`config.mk`:
```
export PLATFORM = asap7
export DESIGN_NAME = div_unit
export DESIGN_NICKNAME = d
export VERILOG_FILES = /design/src/rtl/div_unit.sv
export SDC_FILE = /design/constraint.sdc
export NUM_CORES = 1
export LEC_CHECK = 0
export BUFFER_PORTS_ARGS = -buffer_cell BUFx2_ASAP7_75t_R
export CORE_ASPECT_RATIO = 0.6
export CORE_MARGIN = 1
export CORE_UTILIZATION = 40
export CORNER = WC
export CTS_BUF_LIST = BUFx8_ASAP7_75t_R
export CTS_CLUSTER_SIZE = 24
export DETAILED_ROUTE_END_ITERATION = 10
export PLACE_DENSITY_LB_ADDON = 0.1
export SETUP_SLACK_MARGIN = 30.0
export SLEW_MARGIN = 20
export SYNTH_ARGS = -nofsm -noshare
export SYNTH_HDL_FRONTEND = slang
export SYNTH_SLANG_ARGS = --single-unit
export TNS_END_PERCENT = 50
```
`constraint.sdc`:
```
# times in ps, capacitances in fF
create_clock -name clk -period 1115 [get_ports clk]
set_input_delay 111.5 -clock clk [delete_from_list [all_inputs] [get_ports clk]]
set_output_delay 111.5 -clock clk [all_outputs]
set_load 2 [all_outputs]
```
`src/rtl/div_unit.sv`:
```
// RV32M divide/remainder unit: restoring radix-2 divider, one quotient bit per cycle.
// Divide-by-zero and signed overflow bypass the iteration and complete on the next cycle.
module div_unit (
  input  logic        clk,
  input  logic        rst,
  input  logic        start,
  input  logic [1:0]  op,
  input  logic [31:0] rs1v,
  input  logic [31:0] rs2v,
  input  logic [4:0]  rd_in,
  input  logic        kill,
  output logic        busy,
  output logic        we,
  output logic [4:0]  rd,
  output logic [31:0] rrd
);

  localparam int unsigned XLEN  = 32;
  localparam int unsigned CNT_W = 5;

  typedef enum logic [1:0] {IDLE, CALC, DONE} state_t;

  state_t            state;
  logic [CNT_W-1:0]  cnt;
  logic [XLEN-1:0]   quo;
  logic [XLEN-1:0]   rem;
  logic [XLEN-1:0]   dvs;
  logic              is_rem;
  logic              neg_q;
  logic              neg_r;
  logic [4:0]        rd_l;
  logic              we_q;

  logic              sgn;
  logic [XLEN-1:0]   a_mag;
  logic [XLEN-1:0]   b_mag;
  logic              div_zero;
  logic              ovf;
  logic [XLEN-1:0]   fast_res;
  logic [XLEN:0]     rem_sh;
  logic [XLEN:0]     diff;
  logic              borrow;
  logic [XLEN:0]     rem_nx;
  logic [XLEN-1:0]   quo_nx;
  logic [XLEN-1:0]   q_fix;
  logic [XLEN-1:0]   r_fix;
  logic [XLEN-1:0]   calc_res;
  logic              unused_rem_msb;

  // Request decode: operand magnitudes and fast-path detection.
  always_comb begin
    sgn      = ~op[0];
    a_mag    = (sgn && rs1v[XLEN-1]) ? XLEN'(-rs1v) : rs1v;
    b_mag    = (sgn && rs2v[XLEN-1]) ? XLEN'(-rs2v) : rs2v;
    div_zero = (rs2v == '0);
    ovf      = sgn && (rs1v == 32'h8000_0000) && (rs2v == 32'hFFFF_FFFF);
    if (div_zero) fast_res = op[1] ? rs1v : '1;
    else          fast_res = op[1] ? '0 : 32'h8000_0000;
  end

  // One restoring step on the 33-bit partial remainder, plus final sign fix-up.
  always_comb begin
    rem_sh         = {rem, quo[XLEN-1]};
    {borrow, diff} = {1'b0, rem_sh} - {2'b00, dvs};
    rem_nx         = borrow ? rem_sh : diff;
    quo_nx         = {quo[XLEN-2:0], ~borrow};
    q_fix          = neg_q ? XLEN'(-quo_nx) : quo_nx;
    r_fix          = neg_r ? XLEN'(-rem_nx[XLEN-1:0]) : rem_nx[XLEN-1:0];
    calc_res       = is_rem ? r_fix : q_fix;
    unused_rem_msb = rem_nx[XLEN];
  end

  // Kill must suppress a write even in the DONE cycle itself.
  assign we = we_q & ~kill;

  always_ff @(posedge clk) begin
    if (rst) begin
      state  <= IDLE;
      cnt    <= '0;
      quo    <= '0;
      rem    <= '0;
      dvs    <= '0;
      is_rem <= 1'b0;
      neg_q  <= 1'b0;
      neg_r  <= 1'b0;
      rd_l   <= '0;
      busy   <= 1'b0;
      we_q   <= 1'b0;
      rd     <= '0;
      rrd    <= '0;
    end else if (kill) begin
      state <= IDLE;
      cnt   <= '0;
      busy  <= 1'b0;
      we_q  <= 1'b0;
      rd    <= '0;
      rrd   <= '0;
    end else begin
      case (state)
        IDLE: begin
          if (start) begin
            is_rem <= op[1];
            neg_q  <= sgn && (rs1v[XLEN-1] ^ rs2v[XLEN-1]);
            neg_r  <= sgn && rs1v[XLEN-1];
            rd_l   <= rd_in;
            quo    <= a_mag;
            dvs    <= b_mag;
            rem    <= '0;
            cnt    <= '0;
            busy   <= 1'b1;
            if (div_zero || ovf) begin
              state <= DONE;
              rrd   <= fast_res;
              rd    <= rd_in;
              we_q  <= (rd_in != '0);
            end else begin
              state <= CALC;
            end
          end
        end
        CALC: begin
          quo <= quo_nx;
          rem <= rem_nx[XLEN-1:0];
          cnt <= CNT_W'(cnt + 1'b1);
          if (cnt == CNT_W'(XLEN - 1)) begin
            state <= DONE;
            rrd   <= calc_res;
            rd    <= rd_l;
            we_q  <= (rd_l != '0);
          end
        end
        DONE: begin
          state <= IDLE;
          busy  <= 1'b0;
          we_q  <= 1'b0;
          rd    <= '0;
          rrd   <= '0;
        end
        default: state <= IDLE;
      endcase
    end
  end

endmodule
```
Yosys cells after proc, flatten, opt, wreduce, memory -nomap -nowiden. Cells that the tools add are included.

Bits of input ports: 75. Logic and storage cells: 85. Flip-flop bits (word level): 150.

Eq/ne operators: 8. Multiplexer cells: 33. Bitwise logic cells: 5. Reductions and logical operators: 20. Add/subtract/negate cells: 6.

Operator list (count): 32-bit 2-to-1 mux (14); 32-bit negator (4); 32-bit case mux with 2 select lines (2); 32-bit case mux with 3 select lines (1); 32-bit == test (second input constant) (2); 33-bit by 32-bit subtractor with 34-bit output (1); 32-bit zero test (1); 5-bit 2-to-1 mux (4); 5-bit case mux with 3 select lines (1); 5-bit case mux with 2 select lines (1); 5-bit nonzero test (2); 2-bit 2-to-1 mux (3); 2-bit inequality test (second input constant) (3); 2-bit AND reduction (3); 3-bit AND reduction (2); 5-bit by 1-bit adder with 5-bit output (second input constant) (1); 5-bit == test (second input constant) (1); 1-bit logical AND (5); 1-bit 2-to-1 mux (4); 2-bit case mux with 2 select lines (1); 4-bit AND reduction (1); 2-bit nonzero test (2); 1-bit inverter (3); 1-bit case mux with 3 select lines (1); 9 further kinds (9).

Logic depth before layout (Yosys ltp). Gate-level depths: netlist (run 1).

Depth after elaboration: 7. Gate-level depth with buffers: 18.

Worst setup path before layout (run 1). No wires, ideal clock.

Path type: input -> register. Start point: input rs1v[0]. End point: register rrd[11]. Arrival time: 961.7 ps. Stages on the path: 15. Setup slack: 124.9 ps. Library setup time: 28.4 ps. Data required time: 1086.6 ps. Cells stage by stage: OR5x1 -> OR4x1 -> OR3x1 -> OR4x1 -> OR5x1 -> OR4x1 -> OR4x1 -> OR3x1 -> NOR2x1 -> AO21x2 -> AO21x1 -> BUFx2 -> BUFx2 -> OA21x2 -> OA21x2.

Cells in the longest elaborated chain, start to end: 6.

RTL lines: start, declared (line 8) `input logic [31:0] rs1v,`; 32-bit == test (line 56) `ovf = sgn && (rs1v == 32'h8000_0000) && (rs2v == 32'hFFFF_FFFF);`; 1-bit logical AND (2 in a row) (line 56); 1-bit logical OR (line 111) `if (div_zero || ovf) begin`; 2-bit inequality test (no source line); 4-bit AND reduction (no source line); end signal, assigned (line 113) `rrd <= fast_res;`; end signal, assigned (line 127) `rrd <= calc_res;`; end, declared (line 15) `output logic [31:0] rrd`.

No other way between the ends. A chain may end at the register's enable or synchronous reset.

Worst setup path in the final report (run 1).
Start point: register dvs[24]. End point: register rrd[30].

Cells in the longest elaborated chain, start to end: 7. Elaborated cells between the ends (all ways): 10. Classes of those cells: add/sub: 3; mux: 6; bitwise: 1.

RTL lines: start, declared (line 27) `logic [XLEN-1:0] dvs;`; start signal, assigned (line 107) `dvs <= b_mag;`; 33-bit by 32-bit subtractor with 34-bit output * (line 64) `{borrow, diff} = {1'b0, rem_sh} - {2'b00, dvs};`; 32-bit 2-to-1 mux or 1-bit inverter (tied branches) (line 65, 66); 32-bit negator, on equally long branches (line 68, 67); 32-bit 2-to-1 mux, on equally long branches (line 68, 67); 32-bit 2-to-1 mux * (line 69) `calc_res = is_rem ? r_fix : q_fix;`; 32-bit 2-to-1 mux * (line 125) `if (cnt == CNT_W'(XLEN - 1)) begin`; 32-bit case mux with 3 select lines * (line 99) `case (state)`.

Every way passes the cells marked *; elsewhere a longest branch is shown, timed or not. The select of a mux whose other input is x is not followed.

==> flow_summary.ini, run 1 <==
[routing]
wl_um = 5670
dr_wl_m3_um = 2260
drtIter0Drc = 439
drc_errors = 0
avgRoutedWirePerCell_um = 3.01
vias = 16600
routed-wl-m4_um = 537
ant_nets = 0
drt_pass1_iterations = 4
m2Wirelength_um = 2750
viasPerCell = 8.80

[clock_tree]
cts_made_buffers = 17
htreeDepth = 4
cts_setup_buffers = 0
clk_path_buf_depth = 2
cts-resized-gates = 0
clkSinkCount = 150
path_clk_slew_ps = 27
cts_root_buf = BUFx8
cts_tree = built
insertion_delay_ps = 96
holdBufCountCts = 0

[sta]
setup_viol = 0
drv_slew = 0
relSlewSlack = 0.236
setup-tns-final_ps = 0
finalHoldViolCount = 0
tightest_slew_ps = 245
fin_crit_sh = 0.915
worst_clock_skew_ps = 6.81
rsz0062_at_grt = no
fmax_mhz = 980
period_needed_ps = 1020

[global_routing]
grt_overflow = 0
grt_usage = 0.109
grt_pass1_wl_um = 8270
grt_max_degree = 59
grt_pass1_vias = 13900

[floorplan]
num_io_pins = 114
start_util = 0.407
fp.dieArea_sq_um = 610
rows = 64
die_y_um = 19.5
core_sq_um = 504
die_w_um = 31.2

[synthesis]
synth_top_cell_area_share = 0.213
async_flop_share = 0
ys_types = 40
yosys.area.top_type = DFFHQNx1
ys_seq_area_frac = 0.213
netlist_instances = 1711
synth-seq-cells = 150
synth_most_common_cell = BUFx2
avgSynthCellArea_sq_um = 0.120
synthTopCellsByArea = DFFHQNx1 (21%), XNOR2x2 (8.8%), OA211x2 (7.8%)
yosys_warnings = 1
yosys-top-cells-count = BUFx2 (162), DFFHQNx1 (150), OA211x2 (137), AO21x1 (122), AND2x2 (121)
syn-num-nets = 1787
synth_area_sq_um = 205
synth_ff_type = DFFHQNx1

[power]
p_int_mw = 0.238
p_sw_mw = 0.120
p_total_mw = 0.361
combPwrFrac = 0.337
p_sw_frac = 0.331
p_leak_nw = 2940
power_density_mw_per_mm2 = 1700
pwr-share-seq = 0.394
power_frac_clock = 0.269
vdd_ir_drop_max_v = 0.000801

[placement]
portBuffers = 113
globalplace.congestion = 0.605
place_inst = 1852
dp_hpwl_um = 4390
placed_area_sq_um = 208

[critical_path]
worstSetupPathType = reg -> reg
cp-start-kind = flop
r2r_cells = 14
cp-end-kind = flop
setup.worst_path.end = rrd[30]
r2r_end = rrd[30]
startpoint = dvs[24]
crit_arrival_ps = 1089
critPathRequiredTime_ps = 1183
worstPathMaxFanout = 15
rrSetupSlack_ps = 95
reg2reg_from = dvs[24]

[layout]
instances_no_fill = 1885
area_delta_synth_final_pct = 3.78
drive_above_1_share = 0.462
n_antenna_cell = 0
final_nets = 1788
design_area_sq_um = 213
finish.utilization = 0.422

[min_path]
hp-class = in -> reg

[status]
outcome = finished clean

[job]
cap_violations = 0
stage by stage:
step	hold slack, ps	worst slack (ps)
after global placement	94.2	84.0
final	67.9	94.8
after global routing	60.5	68.6
after detailed placement	95.0	80.0
after CTS	62.8	112
after floorplan	82.5	125
worst max-delay path, cell delays in order, from the launching register on:
cell	delay [ps]
DFFHQNx1	117
XNOR2x2	83
AND4x1	91
AND2x2	51
NAND3x1	19
AO21x1	49
AOI21x1	58
OA211x2	85
OA211x2	65
AND4x1	120
AND5x1	94
AO31x2	39
XNOR2x2	56
AO21x1	33
AOI221x1	23
layout make-up:
cell class / count / area (sq um)
tap: 161 / 4.69
fill: 2653 / 291
multi-input combinational: 1281 / 144
inverter: 113 / 4.96
timing repair buffer: 149 / 11.2
clock inverter: 14 / 1.06
clock buffer: 17 / 2.97
sequential: 150 / 43.8
routing by layer:
metal / GRT usage / part of all wire / vias to the layer above
M7: 0 / 0 / -
M6: 0 / 0 / 0
M5: 0.0202 / 0.023 / 0
M4: 0.0268 / 0.095 / 126
M3: 0.175 / 0.40 / 1060
M2: 0.315 / 0.48 / 9337
M1: - / - / 6074
sequential cells by signal (all words and copies together), names as in the netlist:
name and flops:
neg_q 1, quo 32, dvs 32, state 2, rrd 32, neg_r 1
cnt 5, we_q 1, busy 1, rem 32, rd_l 5, rd 5
is_rem 1
kinds of logic after synthesis:
group,count (synthesis),share of synthesized area
buf+inv,280,0.0840
flops,150,0.213
simple gates,538,0.239
xor+xnor,165,0.129
fa+ha+maj,12,0.00804
compound gates,566,0.327
placed cells by master, fill, tap and decap left out, types with 10 or more instances in the layout:
cell,netlist,routed
OR3x1,100,100
BUFx8,0,17
AO21x1,122,122
AO22x1,10,10
AO221x1,23,23
OA21x2,115,115
AND2x2,121,121
OAI21x1,30,30
AND4x1,38,38
AOI21x1,27,27
OR4x1,11,11
NOR2x1,40,40
AND3x1,70,70
NAND2x1,93,93
BUFx2,162,142
DFFHQNx1,150,147
OAI22x1,27,27
XNOR2x2,113,113
INVx1,113,113
OR2x2,40,40
OA211x2,137,137
AOI211x1,35,35
XOR2x2,52,52
MAJx2,11,11
power by group through the flow:
stage	logic [mW]	clock network, mW	registers (mW)
after floorplan	0.106	0	0.143
after global placement	0.120	0	0.147
after detailed placement	0.120	0	0.147
after CTS	0.121	0.0979	0.143
after global routing	0.127	0.102	0.143
final	0.122	0.0969	0.142
how the worst min path moves through the flow:
stage,from,endpoint,cells after the start
floorplan,rrd[18],rrd[18],1
global placement,rrd[18],rrd[18],1
detailed placement,rrd[18],rrd[18],1
CTS,rs2v[23],dvs[23],3
global route,rs2v[23],dvs[23],3
finish,rs2v[23],dvs[23],3
Power figures use the tool's default switching activity.
==> run 2, diff against run 1 <==
Clock period 1115 ps to 1270 ps, I/O delays scaled along.
==> run 2 against run 1 <==
Compared with the run above: first-iteration DRC count fell by 11%; wire length fell by 1.2%; largest power group unchanged; die area did not move; critical path depth did not move; non-clock buffer count fell by 7; critical path type unchanged; clock-buffer cell count did not move; via count fell by 1.7%; global-route usage fell by 0.071 points; sequential share of layout area barely moved; power fell by 11%.
==> flow_summary.ini, run 2 (synthesis results as in run 1) <==
[layout]
drive_above_1_share = 0.461
final_nets = 1781
most-common-layout-cells = DFFHQNx1 (147), OA211x2 (137), BUFx2 (130), AO21x1 (122), AND2x2 (121)
multi_input_area_sq_um = 144
n_antenna_cell = 0
final_common_cell = DFFHQNx1
area_delta_synth_final_pct = 4.03
regArea_sq_um = 43.8
fill_cells = 2664

[power]
p_int_mw = 0.210
combPwrFrac = 0.334
p_leak_nw = 2950
power_frac_clock = 0.277
p_sw_frac = 0.334
vdd_ir_drop_max_v = 0.000803
pwr-share-seq = 0.389
power_density_mw_per_mm2 = 1500
p_total_mw = 0.321
p_sw_mw = 0.107

[routing]
drtIter0Drc = 390
wl_um = 5610
ant_nets = 0
viasPerCell = 8.68
m2Wirelength_um = 2660
drc_errors = 0
vias = 16300
avgRoutedWirePerCell_um = 2.98
routed-wl-m4_um = 554
drt_pass1_iterations = 4
dr_wl_m3_um = 2260

[floorplan]
start_util = 0.407
num_io_pins = 114
rows = 64
core_sq_um = 504
die_y_um = 19.5
fp.dieArea_sq_um = 610
die_w_um = 31.2

[clock_tree]
holdBufCountCts = 0
cts-resized-gates = 0
htreeDepth = 4
cts_made_buffers = 17
clkSinkCount = 150
clk_path_buf_depth = 2
cts_tree = built
path_clk_slew_ps = 28
insertion_delay_ps = 97
cts_setup_buffers = 0
cts_root_buf = BUFx8

[sta]
rsz0062_at_grt = no
setup-tns-final_ps = 0
worst_clock_skew_ps = 6.68
drv_slew = 0
period_needed_ps = 1083
finalHoldViolCount = 0
fmax_mhz = 924
relSlewSlack = 0.277
setup_viol = 0
tightest_slew_ps = 231
fin_crit_sh = 0.852

[global_routing]
grt_pass1_wl_um = 8210
grt_max_degree = 65
grt_usage = 0.109
grt_overflow = 0
grt_pass1_vias = 13900

[placement]
globalplace.congestion = 0.597
dp_hpwl_um = 4310
portBuffers = 113

[critical_path]
cp_num_buf_inv = 0
worstSetupPathType = reg -> reg
crit_top_cell = OA211x2
worstPathMaxFanout = 19
cp-end-kind = flop
critical_path.slowest_cell = AND4x1
cp-start-kind = flop
cp_top_family = compound AO/OA/AOI/OAI gates
crit_arrival_ps = 1171
path_cells = XNOR2x2, AND4x1, AND2x2, NAND3x1, AO21x1, AOI21x1, OA211x2, OA211x2, AND4x1, AO21x1, XOR2x2, OA211x2, OR3x1, OA211x2
slowest_delay_ps = 121
critPathRequiredTime_ps = 1358

[status]
outcome = finished clean

[job]
cap_violations = 0

[min_path]
hp-class = in -> reg
==> run 2: cell type report <==
cell class,instances,share of cell area
multi-input combinational,1281,0.675
sequential,150,0.205
timing repair buffer,142,0.0531
inverter,113,0.0233
tap,161,0.0220
clock buffer,17,0.0140
clock inverter,15,0.00698
==> run 2: worst reg2reg max path, stage by stage (launching register included) <==
cell	delay, ps
DFFHQNx1	117
XNOR2x2	84
AND4x1	90
AND2x2	52
NAND3x1	19
AO21x1	48
AOI21x1	109
OA211x2	102
OA211x2	65
AND4x1	121
AO21x1	65
XOR2x2	46
OA211x2	55
OR3x1	47
OA211x2	53
==> run 2: path summary, 6_finish.rpt <==
check / start / end / slack (ps) / cells after the start
hold reg to reg: busy / busy / 92 / 1
setup / recovery: dvs[24] / rrd[16] / 187 / 14
setup reg to reg: dvs[24] / rrd[16] / 187 / 14
hold / removal: rst / rem[19] / 82 / 2
==> run 2: per-stage QoR <==
| step | setup slack, ps | util | std cells | hold WS [ps] | area [sq um] |
|---|---|---|---|---|---|
| finish | 187 | 0.423 | 1879 | 81.9 | 213 |
| global route | 152 | 0.423 | 1879 | 78.8 | 213 |
| CTS | 200 | 0.420 | 1871 | 78.8 | 212 |
| detailed placement | 129 | 0.411 | 1839 | 95.1 | 207 |
| global placement | 136 | 0.411 | 1839 | 95.7 | 207 |
| floorplan | 264 | - | 1711 | 82.5 | 205 |
==> run 2: layer usage <==
layer | global-route usage | vias to the layer above
M1 | - | 6061
M4 | 0.0370 | 118
M7 | 0 | -
M6 | 0 | 0
M3 | 0.176 | 956
M5 | 0.0198 | 2
M2 | 0.302 | 9172
==> run 2: power groups by stage <==
stage                     sequential, mW  clock, mW  combinational [mW]
final                              0.125     0.0887               0.107
after global routing               0.125     0.0932               0.112
after CTS                          0.126     0.0895               0.105
after detailed placement           0.129          0               0.105
after global placement             0.129          0               0.105
after floorplan                    0.126          0              0.0935
==> run 3, diff against run 2 <==
Settings changed: CAP_MARGIN from default to 15, CORE_MARGIN 1 to 2, RECOVER_POWER from default to 50.
==> run 3 against run 2 <==
Compared with the run above: maximum frequency down 1.2%; non-clock buffer count shrank 9; setup slack worse by 13 ps; the flow now finishes with violations (max-slew violations); core utilization down 0.25 points; power up 0.97%; critical path depth unchanged; final cell count shrank 0.48%; global-route usage decreased by 1.5 points; sequential power about the same; critical path type unchanged.
==> flow_summary.ini, run 3 (synthesis results as in run 1) <==
[sta]
fin_crit_sh = 0.863
tightest_slew_ps = 397
setup_viol = 0
fmax_mhz = 913
rsz0062_at_grt = no
drv_slew = 112
finalHoldViolCount = 0
setup-tns-final_ps = 0
relSlewSlack = -0.239
worst_clock_skew_ps = 6.82
worst_slack_ps = 175
period_needed_ps = 1095

[routing]
viasPerCell = 8.72
wl_um = 5720
ant_nets = 0
avgRoutedWirePerCell_um = 3.06
drtIter0Drc = 414
drc_errors = 0
drt_pass1_iterations = 4
vias = 16300

[floorplan]
core_sq_um = 504
start_util = 0.407
num_io_pins = 114
rows = 64
die_y_um = 21.5
die_w_um = 33.2
fp.dieArea_sq_um = 715

[global_routing]
grt_usage = 0.0932
grt_use_m4 = 0.0272
grt_pass1_vias = 14000
grt_pass1_wl_um = 8350
grtUsagem3 = 0.155
gr-usage-m2 = 0.257
grt_busiest_layer = M2
grt_overflow = 0
grt_max_degree = 59

[clock_tree]
clkSinkCount = 150
cts-resized-gates = 0
clk_path_buf_depth = 2
cts_setup_buffers = 0
cts_made_buffers = 17
cts_root_buf = BUFx8
holdBufCountCts = 0
path_clk_slew_ps = 27
htreeDepth = 4
insertion_delay_ps = 98
cts_tree = built

[layout]
final_common_cell = DFFHQNx1
n_antenna_cell = 0
final_nets = 1772
area_delta_synth_final_pct = 3.42
drive_above_1_share = 0.458
most-common-layout-cells = DFFHQNx1 (147), OA211x2 (137), BUFx2 (130), AO21x1 (122), AND2x2 (121)

[placement]
portBuffers = 113
pre_cts_ws_ps = 119
dp_hpwl_um = 4430
globalplace.congestion = 0.588

[job]
cap_violations = 0

[power]
power_density_mw_per_mm2 = 1530
vdd_ir_drop_max_v = 0.000689
p_leak_nw = 2920

[status]
outcome = finished, violations left
violations = max-slew violations

[critical_path]
critical_path.slowest_cell = AND4x1
cp-start-kind = flop
critPathRequiredTime_ps = 1341
rrSetupSlack_ps = 175
slowest_delay_ps = 119
crit_arrival_ps = 1166
cp_top_family = compound AO/OA/AOI/OAI gates
cp_num_buf_inv = 0
path_cells = XNOR2x2, AND4x1, AND2x2, NAND3x1, AO21x1, AOI21x1, OA211x2, OA211x2, AND4x1, AND5x1, AO31x2, XNOR2x2, AO21x1, AOI221x1
worstPathMaxFanout = 19
cp-end-kind = flop
worstSetupPathType = reg -> reg

[min_path]
hp-class = in -> reg
[run 3: cell count changes in the layout (fill, tap and decap cells not counted), moves of 2 or more]
cell    previous run  this run
BUFx4f             2         0
BUFx5              3         0
INVx4              5         3
BUFx10             5         0
BUFx8             17        19
[run 3: through the flow]
stage / hold WS, ps / power, mW / std cells / area (sq um) / utilization
after floorplan: 82.5 / 0.220 / 1711 / 205 / -
after global placement: 89.6 / 0.234 / 1838 / 207 / 0.411
after detailed placement: 91.4 / 0.234 / 1838 / 207 / 0.411
after CTS: 77.1 / 0.324 / 1870 / 212 / 0.421
after global routing: 75.9 / 0.333 / 1870 / 212 / 0.421
final: 82.1 / 0.324 / 1870 / 212 / 0.421
[run 3: cell type report]
cell class / count / area (sq um)
clock buffer: 19 / 3.32
clock inverter: 13 / 1.40
fill: 2632 / 292
inverter: 113 / 4.96
multi-input combinational: 1281 / 144
sequential: 150 / 43.8
tap: 161 / 4.69
timing repair buffer: 133 / 9.80
[run 3: report_power, final]
group / switching, mW / internal (mW) / leakage, nW
clock network: 0.0480 / 0.0439 / 82.3
logic: 0.0510 / 0.0533 / 2440
registers: 0.00764 / 0.117 / 396
total: 0.107 / 0.214 / 2920
[run 3: metal layers]
| layer | routed length, um | share of wire |
|---|---|---|
| M2 | 2740 | 0.48 |
| M3 | 2330 | 0.41 |
| M4 | 522 | 0.091 |
| M5 | 118 | 0.021 |
| M6 | 0 | 0 |
| M7 | 0 | 0 |
[run 3: final timing paths]
kind | from | to | cells after the start
worst max register to register | dvs[24] | rrd[30] | 14
worst min register to register | rrd[18] | rrd[18] | 1
worst min-delay path | rs2v[23] | dvs[23] | 3
worst max-delay path | dvs[24] | rrd[30] | 14
[run 3: tightest hold or removal path: cells and delay by family]
family          cells  cell delay [ps]
xor+xnor            1               35
buf+inv             1               26
compound gates      1               12
